File: src/rtl/plb_dac_sample_sched_if.sv
// plb_dac_sample_sched_if - sample write port into the DAC playout scheduler.
// The PLB slave logic is the master (drives valid/data); the scheduler is the slave.
interface plb_dac_sample_sched_if #(
  parameter int DATA_W = 10
);
  logic              wr_valid;
  logic [DATA_W-1:0] wr_data;
  logic              wr_ready;

  modport master (output wr_valid, output wr_data, input  wr_ready);
  modport slave  (input  wr_valid, input  wr_data, output wr_ready);
endinterface

File: src/rtl/plb_dac_sample_sched.sv
// plb_dac_sample_sched - sample-playout scheduler for the 10-bit parallel DAC.
// Buffers two's complement samples in a 2**ADDR_W deep FIFO and paces them out to
// the DAC at a programmable rate, sequencing power-down, wake-up and drain.
// Build option: define DAC_SCHED_LOOP_EN to enable looped playback via cfg_loop;
// without it cfg_loop is ignored and playback is pure FIFO.
//
// state | meaning
// OFF   | DAC powered down, data parked at midscale, output format may change
// WAKE  | power-down released, waiting WAKE_CYCLES before the first sample
// RUN   | playing at the programmed rate; empty FIFO at a tick raises underrun
// DRAIN | playing out stored words, returns to OFF at the first empty tick
module plb_dac_sample_sched #(
  parameter int   DATA_W      = 10,
  parameter int   ADDR_W      = 4,
  parameter int   RATE_W      = 16,
  parameter int   WAKE_CYCLES = 64,
  parameter logic PIN_MODE    = 1'b0,
  parameter logic CLK_MODE    = 1'b0
) (
  input  logic                 sys_clk,
  input  logic                 sys_rst,
  input  logic                 cfg_enable,
  input  logic [RATE_W-1:0]    cfg_rate_div,
  input  logic                 cfg_format,
  input  logic                 cfg_loop,
  plb_dac_sample_sched_if.slave wr,
  output logic [ADDR_W:0]      fifo_level,
  output logic                 underrun,
  input  logic                 clr_underrun,
  output logic [1:0]           state,
  output logic [DATA_W-1:0]    dac_data,
  output logic                 dac_clk,
  output logic                 dac_pwrdn,
  output logic                 dac_format,
  output logic                 dac_pinmd,
  output logic                 dac_clkmd
);
  localparam int DEPTH  = 2**ADDR_W;
  localparam int WAKE_W = (WAKE_CYCLES > 1) ? $clog2(WAKE_CYCLES) : 1;

  typedef enum logic [1:0] {S_OFF = 2'd0, S_WAKE = 2'd1, S_RUN = 2'd2, S_DRAIN = 2'd3} state_t;

  state_t             r_state, w_state_next;
  logic [WAKE_W-1:0]  r_wake_cnt;
  logic [RATE_W-1:0]  r_div, r_period, w_rate_p;
  logic [DATA_W-1:0]  r_mem [DEPTH];
  logic [ADDR_W-1:0]  r_wr_ptr, r_rd_ptr, w_rd_ptr_next, w_play_addr;
  logic [ADDR_W:0]    r_level;
  logic [DATA_W-1:0]  r_dac_data, w_rd_word;
  logic               r_format, r_underrun;
  logic               w_active, w_tick, w_empty, w_full, w_loop;
  logic               w_push, w_pop, w_play, w_set_underrun;

  function automatic logic [DATA_W-1:0] f_midscale(input logic fmt);
    return fmt ? {DATA_W{1'b0}} : {1'b1, {(DATA_W-1){1'b0}}};
  endfunction

  // Input samples are two's complement; offset binary is the same code with MSB flipped.
  function automatic logic [DATA_W-1:0] f_convert(input logic [DATA_W-1:0] s, input logic fmt);
    return fmt ? s : {~s[DATA_W-1], s[DATA_W-2:0]};
  endfunction

  assign w_rate_p = (cfg_rate_div == '0) ? RATE_W'(1) : cfg_rate_div;
  assign w_active = (r_state == S_RUN) || (r_state == S_DRAIN);
  assign w_tick   = w_active && (r_div == r_period);
  assign w_empty  = (r_level == '0);
  assign w_full   = (r_level == (ADDR_W+1)'(DEPTH));

`ifdef DAC_SCHED_LOOP_EN
  logic [ADDR_W-1:0] r_play_ptr, w_play_off;

  // Looping replays the stored words in place, so the FIFO is frozen while it lasts.
  assign w_loop      = cfg_loop && (r_state == S_RUN);
  assign w_play_addr = w_loop ? r_play_ptr : r_rd_ptr;
  assign w_play_off  = r_play_ptr - r_rd_ptr;

  // Play pointer walks the stored words while looping, otherwise shadows the read pointer.
  always_ff @(posedge sys_clk or negedge sys_rst) begin
    if (!sys_rst) begin
      r_play_ptr <= '0;
    end else if (!w_loop) begin
      r_play_ptr <= w_rd_ptr_next;
    end else if (w_play) begin
      r_play_ptr <= (({1'b0, w_play_off} + (ADDR_W+1)'(1)) == r_level) ? r_rd_ptr
                                                                        : r_play_ptr + ADDR_W'(1);
    end
  end
`else
  logic w_unused_loop;

  assign w_loop        = 1'b0;
  assign w_play_addr   = r_rd_ptr;
  assign w_unused_loop = cfg_loop;
`endif

  assign wr.wr_ready    = !w_full && !w_loop;
  assign w_push         = wr.wr_valid && !w_full && !w_loop;
  assign w_play         = w_tick && !w_empty;
  assign w_pop          = w_play && !w_loop;
  assign w_rd_word      = r_mem[w_play_addr];
  assign w_rd_ptr_next  = r_rd_ptr + ADDR_W'(w_pop);

  // State register.
  always_ff @(posedge sys_clk or negedge sys_rst) begin
    if (!sys_rst) r_state <= S_OFF;
    else          r_state <= w_state_next;
  end

  // Next-state decode; enable during DRAIN resumes RUN without a gap.
  always_comb begin
    w_state_next = r_state;
    case (r_state)
      S_OFF:   if (cfg_enable) w_state_next = S_WAKE;
      S_WAKE:  if (!cfg_enable) w_state_next = S_OFF;
               else if (r_wake_cnt == '0) w_state_next = S_RUN;
      S_RUN:   if (!cfg_enable) w_state_next = S_DRAIN;
      S_DRAIN: if (cfg_enable) w_state_next = S_RUN;
               else if (w_tick && w_empty) w_state_next = S_OFF;
      default: w_state_next = S_OFF;
    endcase
  end

  // Output decode: sample clock low for the first half of each period so data moves while low.
  always_comb begin
    dac_pwrdn      = (r_state == S_OFF);
    dac_clk        = w_active && (r_div > (r_period >> 1));
    w_set_underrun = w_tick && w_empty && (r_state == S_RUN);
  end

  // Wake-up timer: preloaded while OFF, counts down to zero in WAKE.
  always_ff @(posedge sys_clk or negedge sys_rst) begin
    if (!sys_rst) begin
      r_wake_cnt <= '0;
    end else if (r_state == S_OFF) begin
      r_wake_cnt <= WAKE_W'(WAKE_CYCLES - 1);
    end else if ((r_state == S_WAKE) && (r_wake_cnt != '0)) begin
      r_wake_cnt <= r_wake_cnt - WAKE_W'(1);
    end
  end

  // Sample-period divider; the period is only re-sampled at a wrap so a period is never cut short.
  always_ff @(posedge sys_clk or negedge sys_rst) begin
    if (!sys_rst) begin
      r_div    <= '0;
      r_period <= RATE_W'(1);
    end else if (!w_active || w_tick) begin
      r_div    <= '0;
      r_period <= w_rate_p;
    end else begin
      r_div    <= r_div + RATE_W'(1);
    end
  end

  // FIFO storage; contents need no reset since the pointers define validity.
  always_ff @(posedge sys_clk) begin
    if (w_push) r_mem[r_wr_ptr] <= wr.wr_data;
  end

  // FIFO pointers and level.
  always_ff @(posedge sys_clk or negedge sys_rst) begin
    if (!sys_rst) begin
      r_wr_ptr <= '0;
      r_rd_ptr <= '0;
      r_level  <= '0;
    end else begin
      if (w_push) r_wr_ptr <= r_wr_ptr + ADDR_W'(1);
      r_rd_ptr <= w_rd_ptr_next;
      if (w_push && !w_pop)      r_level <= r_level + (ADDR_W+1)'(1);
      else if (!w_push && w_pop) r_level <= r_level - (ADDR_W+1)'(1);
    end
  end

  // DAC data, latched format and sticky underrun.
  always_ff @(posedge sys_clk or negedge sys_rst) begin
    if (!sys_rst) begin
      r_format   <= 1'b0;
      r_dac_data <= f_midscale(1'b0);
      r_underrun <= 1'b0;
    end else begin
      if (r_state == S_OFF) begin
        r_format   <= cfg_format;
        r_dac_data <= f_midscale(cfg_format);
      end else if (w_state_next == S_OFF) begin
        r_dac_data <= f_midscale(r_format);
      end else if (w_play) begin
        r_dac_data <= f_convert(w_rd_word, r_format);
      end
      if (w_set_underrun)    r_underrun <= 1'b1;
      else if (clr_underrun) r_underrun <= 1'b0;
    end
  end

  assign fifo_level = r_level;
  assign underrun   = r_underrun;
  assign state      = r_state;
  assign dac_data   = r_dac_data;
  assign dac_format = r_format;
  assign dac_pinmd  = PIN_MODE;
  assign dac_clkmd  = CLK_MODE;
endmodule
File: src/flat_wrapper.sv
// flat-port wrapper written by rule: the top's interface ports become plain ports
module plb_dac_sample_sched_flat 
#(
  parameter int   DATA_W      = 10,
  parameter int   ADDR_W      = 4,
  parameter int   RATE_W      = 16,
  parameter int   WAKE_CYCLES = 64,
  parameter logic PIN_MODE    = 1'b0,
  parameter logic CLK_MODE    = 1'b0
)
  (sys_clk, sys_rst, cfg_enable, cfg_rate_div, cfg_format, cfg_loop, fifo_level, underrun, clr_underrun, state, dac_data, dac_clk, dac_pwrdn, dac_format, dac_pinmd, dac_clkmd, wr_wr_valid, wr_wr_data, wr_wr_ready);
  plb_dac_sample_sched_if #(.DATA_W(DATA_W)) wr_i ();
  input  logic sys_clk;
  input  logic sys_rst;
  input  logic cfg_enable;
  input  logic [RATE_W-1:0] cfg_rate_div;
  input  logic cfg_format;
  input  logic cfg_loop;
  output logic [ADDR_W:0] fifo_level;
  output logic underrun;
  input  logic clr_underrun;
  output logic [1:0] state;
  output logic [DATA_W-1:0] dac_data;
  output logic dac_clk;
  output logic dac_pwrdn;
  output logic dac_format;
  output logic dac_pinmd;
  output logic dac_clkmd;
  input wire logic [$bits(wr_i.wr_valid)-1:0] wr_wr_valid;
  input wire logic [$bits(wr_i.wr_data)-1:0] wr_wr_data;
  output wire logic [$bits(wr_i.wr_ready)-1:0] wr_wr_ready;
  assign wr_i.wr_valid = wr_wr_valid;
  assign wr_i.wr_data = wr_wr_data;
  assign wr_wr_ready = wr_i.wr_ready;
  plb_dac_sample_sched #(.DATA_W(DATA_W), .ADDR_W(ADDR_W), .RATE_W(RATE_W), .WAKE_CYCLES(WAKE_CYCLES), .PIN_MODE(PIN_MODE), .CLK_MODE(CLK_MODE)) u_core (.sys_clk(sys_clk), .sys_rst(sys_rst), .cfg_enable(cfg_enable), .cfg_rate_div(cfg_rate_div), .cfg_format(cfg_format), .cfg_loop(cfg_loop), .wr(wr_i), .fifo_level(fifo_level), .underrun(underrun), .clr_underrun(clr_underrun), .state(state), .dac_data(dac_data), .dac_clk(dac_clk), .dac_pwrdn(dac_pwrdn), .dac_format(dac_format), .dac_pinmd(dac_pinmd), .dac_clkmd(dac_clkmd));
endmodule
File: config.mk
export PLATFORM = ihp-sg13g2
export DESIGN_NAME = plb_dac_sample_sched_flat
export DESIGN_NICKNAME = d
export VERILOG_FILES = /design/src/rtl/plb_dac_sample_sched_if.sv /design/src/rtl/plb_dac_sample_sched.sv /design/src/flat_wrapper.sv
export SDC_FILE = /design/constraint.sdc
export NUM_CORES = 1
export LEC_CHECK = 0
export BUFFER_PORTS_ARGS = -buffer_cell sg13g2_buf_4
export CORE_MARGIN = 25
export CORE_UTILIZATION = 52
export CTS_BUF_LIST = sg13g2_buf_8 sg13g2_buf_16
export CTS_CLUSTER_DIAMETER = 200
export CTS_CLUSTER_SIZE = 7
export DETAILED_ROUTE_END_ITERATION = 8
export PLACE_DENSITY_LB_ADDON = 0.05
export SYNTH_ARGS = -nofsm -noshare
export SYNTH_HDL_FRONTEND = slang
export SYNTH_SLANG_ARGS = --single-unit
File: constraint.sdc
create_clock -name sys_clk -period 1.9 [get_ports sys_clk]
set_input_delay 0 -clock sys_clk [delete_from_list [all_inputs] [get_ports sys_clk]]
set_output_delay 0 -clock sys_clk [all_outputs]
set_load 0.03 [all_outputs]
==> impl_metrics.py, run 1 <==
metrics = {
    "worst_setup_path": {
        "r2r_slack_ns": 0.17,
        "cp_max_fo": 7,
        "path_cells": "nor4_2 -> nand2_1 -> nand2_1 -> nor3_1 -> and2_1 -> buf_2 -> mux2_1",
        "path_common_cell": "nand2_1",
        "r2r_end": "u_core.r_mem[0][8]$_DFFE_PP_",
        "cp.required_ns": 2.08,
        "critPathArrivalTime_ns": 1.91,
        "end_kind": "register",
        "r2r_start": "u_core.fifo_level[1]$_DFFE_PN0P_",
        "crit_family": "simple AND/OR/NAND/NOR gates",
        "cp_num_buf_inv": 1,
        "cp_slowest_cell": "nor3_1",
        "slowest_delay_ns": 0.28,
        "crit_type": "register to register",
        "rr_worst_depth": 7,
        "critPathLaunchType": "register",
    },
    "min_path": {
        "hold_start": "wr_wr_data[5]",
        "hold_end": "u_core.r_mem[2][5]$_DFFE_PP_",
        "hold_path_class": "primary input to register",
        "min_delay_path_depth": 3,
    },
    "global_routing": {
        "antenna_found_initial": 0,
        "grt_first_pass_wirelength_um": 53900,
        "grt_overflow_total": 0,
        "track_usage_pct": 7.52,
        "grt_pass1_vias": 7406,
        "grt_max_degree": 9,
    },
    "timing": {
        "rsz0062_at_grt": "false",
        "worst_slew_pin_slew_ns": 0.429,
        "finalSetupTns_ns": 0,
        "drv_fanout": 0,
        "setup_viol": 0,
        "relSlewSlack_pct": 82.9,
        "fin_crit_sh_pct": 91.0,
        "min_period_ns": 1.73,
        "finalHoldViolCount": 0,
        "max_freq_mhz": 579,
        "skew_ns": 0.0131,
        "slew_viol_final": 0,
    },
    "floorplan": {
        "die_area_um2": 60600,
        "initial_core_util_pct": 53.1,
        "num_rows": 51,
        "io_pins": 57,
        "tap_cells": 0,
        "coreArea_um2": 37700,
        "fp.dieH_um": 246,
        "dieWidth_um": 246,
    },
    "clocking": {
        "post_cts_resized": 0,
        "clk_path_buf_depth": 3,
        "clk_latency_ns": 0.31,
        "cts_setup_buffers": 0,
        "clk_pin_slew_ns": 0.02,
        "cts_hold_buf": 30,
        "cts_root_buf": "buf_8",
        "cts_buffers": 42,
        "cts_tree": "done",
        "cts-htree-levels": 3,
        "cts_sinks": 225,
    },
    "routing": {
        "drt-total-wl_um": 34100,
        "wl_metal3_um": 14900,
        "drtAntennaViolNets": 0,
        "drcViolationCount": 0,
        "dr.pass1.iters": 4,
        "post_drt_wl_per_cell_um": 30.2,
        "vias_per_cell": 6.02,
        "vias": 6789,
        "wl_metal4_um": 666,
        "metal2Wirelength_um": 18500,
        "first_iter_violations": 328,
    },
    "logic_synthesis": {
        "avgSynthCellArea_um2": 24.1,
        "netlist_instances": 831,
        "synthesis.area_um2": 20000,
        "ys_warn_count": 1,
        "synth-seq-area-share_pct": 55.1,
        "post_synth_num_cell_types": 36,
        "ys_ff_latch": 225,
        "ys.flop_type": "dfrbpq_1",
    },
    "finish": {
        "drive_gt1_share_pct": 10.7,
        "insertedDiodeCount": 0,
        "multi_input_area_um2": 7860,
        "fin_cells": 1128,
        "register_area_um2": 11000,
        "area_growth_pct": 21.1,
        "fillers": 1688,
        "fin_nets": 1154,
    },
    "run": {
        "max_cap_viol_count": 0,
    },
    "pwr": {
        "cellPowerDensity_nw_per_um2": 685,
        "irDropWorstVdd_mv": 11.6,
        "power_leakage_nw": 1040,
    },
    "placed_design": {
        "portBuffers": 53,
        "dpl.hpwl_um": 25900,
        "gp_congestion": 0.521,
        "place_inst": 1047,
    },
    "outcome": {
        "outcome": "completed",
    },
}
layer usage:
metal	part of all wire, %	vias to the layer above	global-route usage (%)
Metal4	2.0	0	0.127
Metal1	-	3590	-
Metal5	0	-	0
Metal3	44	78	11.6
Metal2	54	3121	19.1
cell usage after synthesis, types with 3 or more instances:
master / count / area [um^2]
xnor2_1: 33 / 479
nor4_1: 10 / 109
a21oi_1: 15 / 136
nand2_1: 42 / 305
nor2b_1: 12 / 109
nor2_1: 28 / 203
nand4_1: 8 / 87.1
buf_8: 11 / 259
nor3_1: 8 / 72.6
and2_1: 10 / 90.7
nand2b_1: 14 / 127
dfrbpq_1: 225 / 11000
a221oi_1: 3 / 43.5
buf_4: 13 / 189
nand3_1: 13 / 118
a22oi_1: 5 / 54.2
mux2_1: 176 / 3190
buf_2: 26 / 236
and4_1: 4 / 58.1
mux4_1: 50 / 1910
a21o_1: 4 / 50.8
buf_1: 37 / 269
xor2_1: 20 / 290
o21ai_1: 32 / 290
inv_1: 18 / 98.0
power by group:
part / switching [W] / total [W] / internal [W]
sequential: 0.000621 / 0.00926 / 0.00864
combinational: 0.000813 / 0.00232 / 0.00151
clock: 0.00153 / 0.00499 / 0.00347
total: 0.00296 / 0.0166 / 0.0136
logic make-up after synthesis:
family	count (synthesis)	synth area share, %
other	2	0.0726
AO/OA/AOI/OAI	59	2.88
multiplexers	226	25.5
XOR/XNOR	53	3.85
AND/OR/NAND/NOR	160	7.10
buffers and inverters	106	5.48
flip-flops	225	55.1
worst max-delay path by stage:
stage                                                start                              to  slack (ns)  cells after the start
after detailed placement  u_core.fifo_level[2]$_DFFE_PN0P_    u_core.r_mem[9][9]$_DFFE_PP_        0.18                      9
after global placement    u_core.fifo_level[3]$_DFFE_PN0P_    u_core.r_mem[9][1]$_DFFE_PP_        0.22                      9
after floorplan           u_core.fifo_level[1]$_DFFE_PN0P_   u_core.r_mem[15][9]$_DFFE_PP_        0.35                     10
after CTS                 u_core.fifo_level[2]$_DFFE_PN0P_    u_core.r_mem[9][9]$_DFFE_PP_        0.15                      9
final                     u_core.fifo_level[1]$_DFFE_PN0P_    u_core.r_mem[0][8]$_DFFE_PP_        0.17                      7
after global routing             u_core.r_div[1]$_DFF_PN0_  u_core.dac_data[6]$_DFFE_PN0P_        0.02                      9
layout make-up:
class / count / area share, %
clock buffers: 50 / 8.56
multi-input cells: 498 / 32.5
inverters: 18 / 0.405
repair buffers: 174 / 8.16
clock inverters: 1 / 0.0225
tie cells: 162 / 4.86
flip-flops and latches: 225 / 45.5
placed cells by master, fill, tap and decap left out, types with 13 or more instances in the layout:
master	synthesis	routed
a21oi_1	15	15
nand2_1	42	42
tiehi	1	160
nand3_1	13	13
inv_1	18	19
dfrbpq_1	225	225
mux2_1	176	176
xor2_1	20	20
nand2b_1	14	14
o21ai_1	32	32
xnor2_1	33	33
buf_4	13	54
buf_16	1	41
mux4_1	50	50
nor2_1	28	28
dlygate4sd3_1	0	30
buf_1	37	79
per-stage QoR:
| step | utilization, % | hold slack (ns) | power [W] | cell area [um^2] | setup WS, ns |
|---|---|---|---|---|---|
| 6_report | 64.3 | 0.0735 | 0.0166 | 24200 | 0.172 |
| 5_1_grt | 64.3 | 0.0564 | 0.0172 | 24200 | 0.0169 |
| 4_1_cts | 64.3 | 0.0601 | 0.0167 | 24200 | 0.154 |
| 3_5_place_dp | 57.5 | 0.168 | 0.0116 | 21600 | 0.178 |
| 3_3_place_gp | 57.5 | 0.166 | 0.0115 | 21600 | 0.224 |
| 2_1_floorplan | - | 0.0956 | 0.0109 | 21200 | 0.351 |
tightest hold or removal path, stage by stage:
cell	delay, ns
buf_4	0.06
buf_1	0.14
mux2_1	0.14
flip-flops by register name, indices dropped and copies added (netlist names):
signal,flops
u_core.r_mem,160
u_core.r_div,16
u_core.r_period,16
u_core.dac_data,10
u_core.r_wake_cnt,6
u_core.fifo_level,5
u_core.r_rd_ptr,4
u_core.r_wr_ptr,4
u_core.state,2
u_core.dac_format,1
u_core.underrun,1
Power figures use the tool's default switching activity.
==> run 2: changes to the inputs <==
--- a/config.mk
+++ b/config.mk
@@ -9,3 +9,3 @@
 export CORE_MARGIN = 25
-export CORE_UTILIZATION = 52
+export CORE_UTILIZATION = 55
 export CTS_BUF_LIST = sg13g2_buf_8 sg13g2_buf_16
==> constraint.sdc (replaced) <==
create_clock -name sys_clk -period 1.9 [get_ports sys_clk]
set_input_delay 0.38 -clock sys_clk [delete_from_list [all_inputs] [get_ports sys_clk]]
set_output_delay 0.38 -clock sys_clk [all_outputs]
set_load 0.03 [all_outputs]
==> impl_metrics.py, run 2 (synthesis results as in run 1) <==
metrics = {
    "outcome": {
        "outcome": "completed",
    },
    "timing": {
        "setup_viol": 0,
        "max_freq_mhz": 538,
        "slew_viol_final": 0,
        "finalHoldViolCount": 0,
        "skew_ns": 0.00497,
        "relSlewSlack_pct": 82.2,
        "worst_slew_pin_slew_ns": 0.447,
        "drv_fanout": 0,
        "fin_crit_sh_pct": 97.8,
        "min_period_ns": 1.86,
        "rsz0062_at_grt": "true",
    },
    "worst_setup_path": {
        "rr_worst_depth": 7,
        "r2r_start": "u_core.fifo_level[1]$_DFFE_PN0P_",
        "end_kind": "output port",
        "cp_max_fo": 5,
        "r2r_end": "u_core.r_mem[15][0]$_DFFE_PP_",
        "critPathLaunch": "u_core.r_div[10]$_DFF_PN0_",
        "r2r_slack_ns": 0.13,
        "cp.required_ns": 1.52,
        "critPathLaunchType": "register",
        "crit_type": "register to output port",
        "endpoint": "dac_clk",
        "critPathArrivalTime_ns": 1.48,
    },
    "floorplan": {
        "coreArea_um2": 35900,
        "io_pins": 57,
        "initial_core_util_pct": 55.7,
        "fp.dieH_um": 241,
        "num_rows": 50,
        "dieWidth_um": 241,
        "tap_cells": 0,
        "die_area_um2": 57900,
    },
    "finish": {
        "largest_register_ffs": 160,
        "biggestRegsByFlops": "u_core.r_mem x160, u_core.r_div x16, u_core.r_period x16",
        "final_cell_mix": "212 x dfrbpq_1, 176 x mux2_1, 160 x tiehi, 86 x buf_1, 56 x buf_4",
        "final_util_pct": 66.7,
        "top_register": "u_core.r_mem",
        "drive_gt1_share_pct": 13.2,
        "layout_commonest_cell": "dfrbpq_1",
        "area_growth_pct": 19.9,
        "fin_nets": 1141,
        "fillers": 1549,
        "fin_cells": 1115,
        "insertedDiodeCount": 0,
    },
    "clocking": {
        "cts_buffers": 42,
        "cts_hold_buf": 0,
        "clk_path_buf_depth": 3,
        "cts_sinks": 225,
        "clk_pin_slew_ns": 0.02,
        "cts_root_buf": "buf_8",
        "cts-htree-levels": 3,
        "cts_tree": "done",
        "clk_latency_ns": 0.30,
    },
    "pwr": {
        "clockPowerShare_pct": 30.1,
        "finalPower_w": 0.0165,
        "irDropWorstVdd_mv": 10.1,
        "p_seq_share_pct": 56.0,
        "power_leakage_nw": 946,
        "p_int_w": 0.0136,
        "cellPowerDensity_nw_per_um2": 690,
        "p_switching_w": 0.00294,
        "switching_share_pct": 17.8,
        "combPwrFrac_pct": 13.9,
    },
    "global_routing": {
        "grt_max_degree": 9,
        "antenna_found_initial": 0,
        "track_usage_pct": 7.71,
        "grt_first_pass_wirelength_um": 52600,
        "grt_pass1_vias": 7358,
        "grt_overflow_total": 0,
    },
    "routing": {
        "dr.pass1.iters": 4,
        "metal2Wirelength_um": 18600,
        "wl_metal4_um": 515,
        "drcViolationCount": 0,
        "first_iter_violations": 297,
        "drt-total-wl_um": 33600,
        "vias_per_cell": 6.04,
        "dr.max_layer_used": "Metal5",
        "drtAntennaViolNets": 0,
        "vias": 6736,
        "post_drt_wl_per_cell_um": 30.1,
        "wl_metal3_um": 14500,
    },
    "placed_design": {
        "portBuffers": 53,
        "gp_congestion": 0.532,
        "dpl.hpwl_um": 25900,
        "place_inst": 1055,
    },
    "min_path": {
        "hold_path_class": "primary input to register",
    },
    "run": {
        "max_cap_viol_count": 0,
    },
}
[run 2: cell count changes in the layout (fill, tap and decap cells not counted), moves of 2 or more]
cell           delta
buf_1             +7
buf_2             +4
buf_4             +2
buf_8             +4
dfrbpq_1         -13
dfrbpq_2         +13
dlygate4sd3_1    -30
[run 2: through the flow]
stage	cell area (um^2)	TNS [ns]	worst slack, ns	hold slack (ns)
after floorplan	21200	0	0.323	0.262
after global placement	21800	0	0.183	0.275
after detailed placement	21800	0	0.151	0.292
after CTS	24000	0	0.00206	0.234
after global routing	24000	-0.0781	-0.0781	0.237
final	24000	0	0.0420	0.254
[run 2: final cells by class]
type	count	area [um^2]	area share (%)
timing repair buffer	161	1700	7.08
clock buffer	50	2070	8.64
tie	162	1180	4.90
multi-input combinational	498	7880	32.9
sequential	225	11000	46.1
inverter	18	98.0	0.409
clock inverter	1	5.44	0.0227
[run 2: per-layer routing]
layer	GRT usage [%]	vias up
Metal5	0	-
Metal4	0.0749	2
Metal3	11.9	95
Metal2	19.6	3070
Metal1	-	3569
[run 2: worst min path at each step]
stage               depth (start not counted)  slack, ns                             end                           start
floorplan                                   2       0.26  u_core.dac_data[9]$_DFFE_PN1P_  u_core.dac_data[9]$_DFFE_PN1P_
global placement                            2       0.27  u_core.dac_data[9]$_DFFE_PN1P_  u_core.dac_data[9]$_DFFE_PN1P_
detailed placement                          2       0.29     u_core.underrun$_DFFE_PN0P_     u_core.underrun$_DFFE_PN0P_
CTS                                         3       0.23  u_core.r_period[5]$_DFFE_PN0P_                 cfg_rate_div[5]
global route                                3       0.24  u_core.r_period[5]$_DFFE_PN0P_                 cfg_rate_div[5]
finish                                      3       0.25  u_core.r_period[5]$_DFFE_PN0P_                 cfg_rate_div[5]
[run 2: repair_timing]
action	4_1_cts	5_1_grt
resized for setup	15	1
setup buffers	9	0
setup endpoints to repair	1	1
pin swaps	9	4
[run 2: worst max-delay path: stages, from the launching register on]
cell,delay (ns)
dfrbpq_2,0.21
xor2_1,0.13
nor3_2,0.11
a22oi_1,0.13
buf_1,0.10
nand2_1,0.05
a21o_1,0.12
a22oi_1,0.08
o21ai_1,0.12
buf_4,0.14
[run 2: power by group through the flow]
stage / sequential [W] / combinational, W / clock [W]
global route: 0.00940 / 0.00251 / 0.00518
global placement: 0.00922 / 0.00224 / 0
detailed placement: 0.00932 / 0.00230 / 0
finish: 0.00927 / 0.00230 / 0.00498
floorplan: 0.00908 / 0.00183 / 0
CTS: 0.00929 / 0.00233 / 0.00501
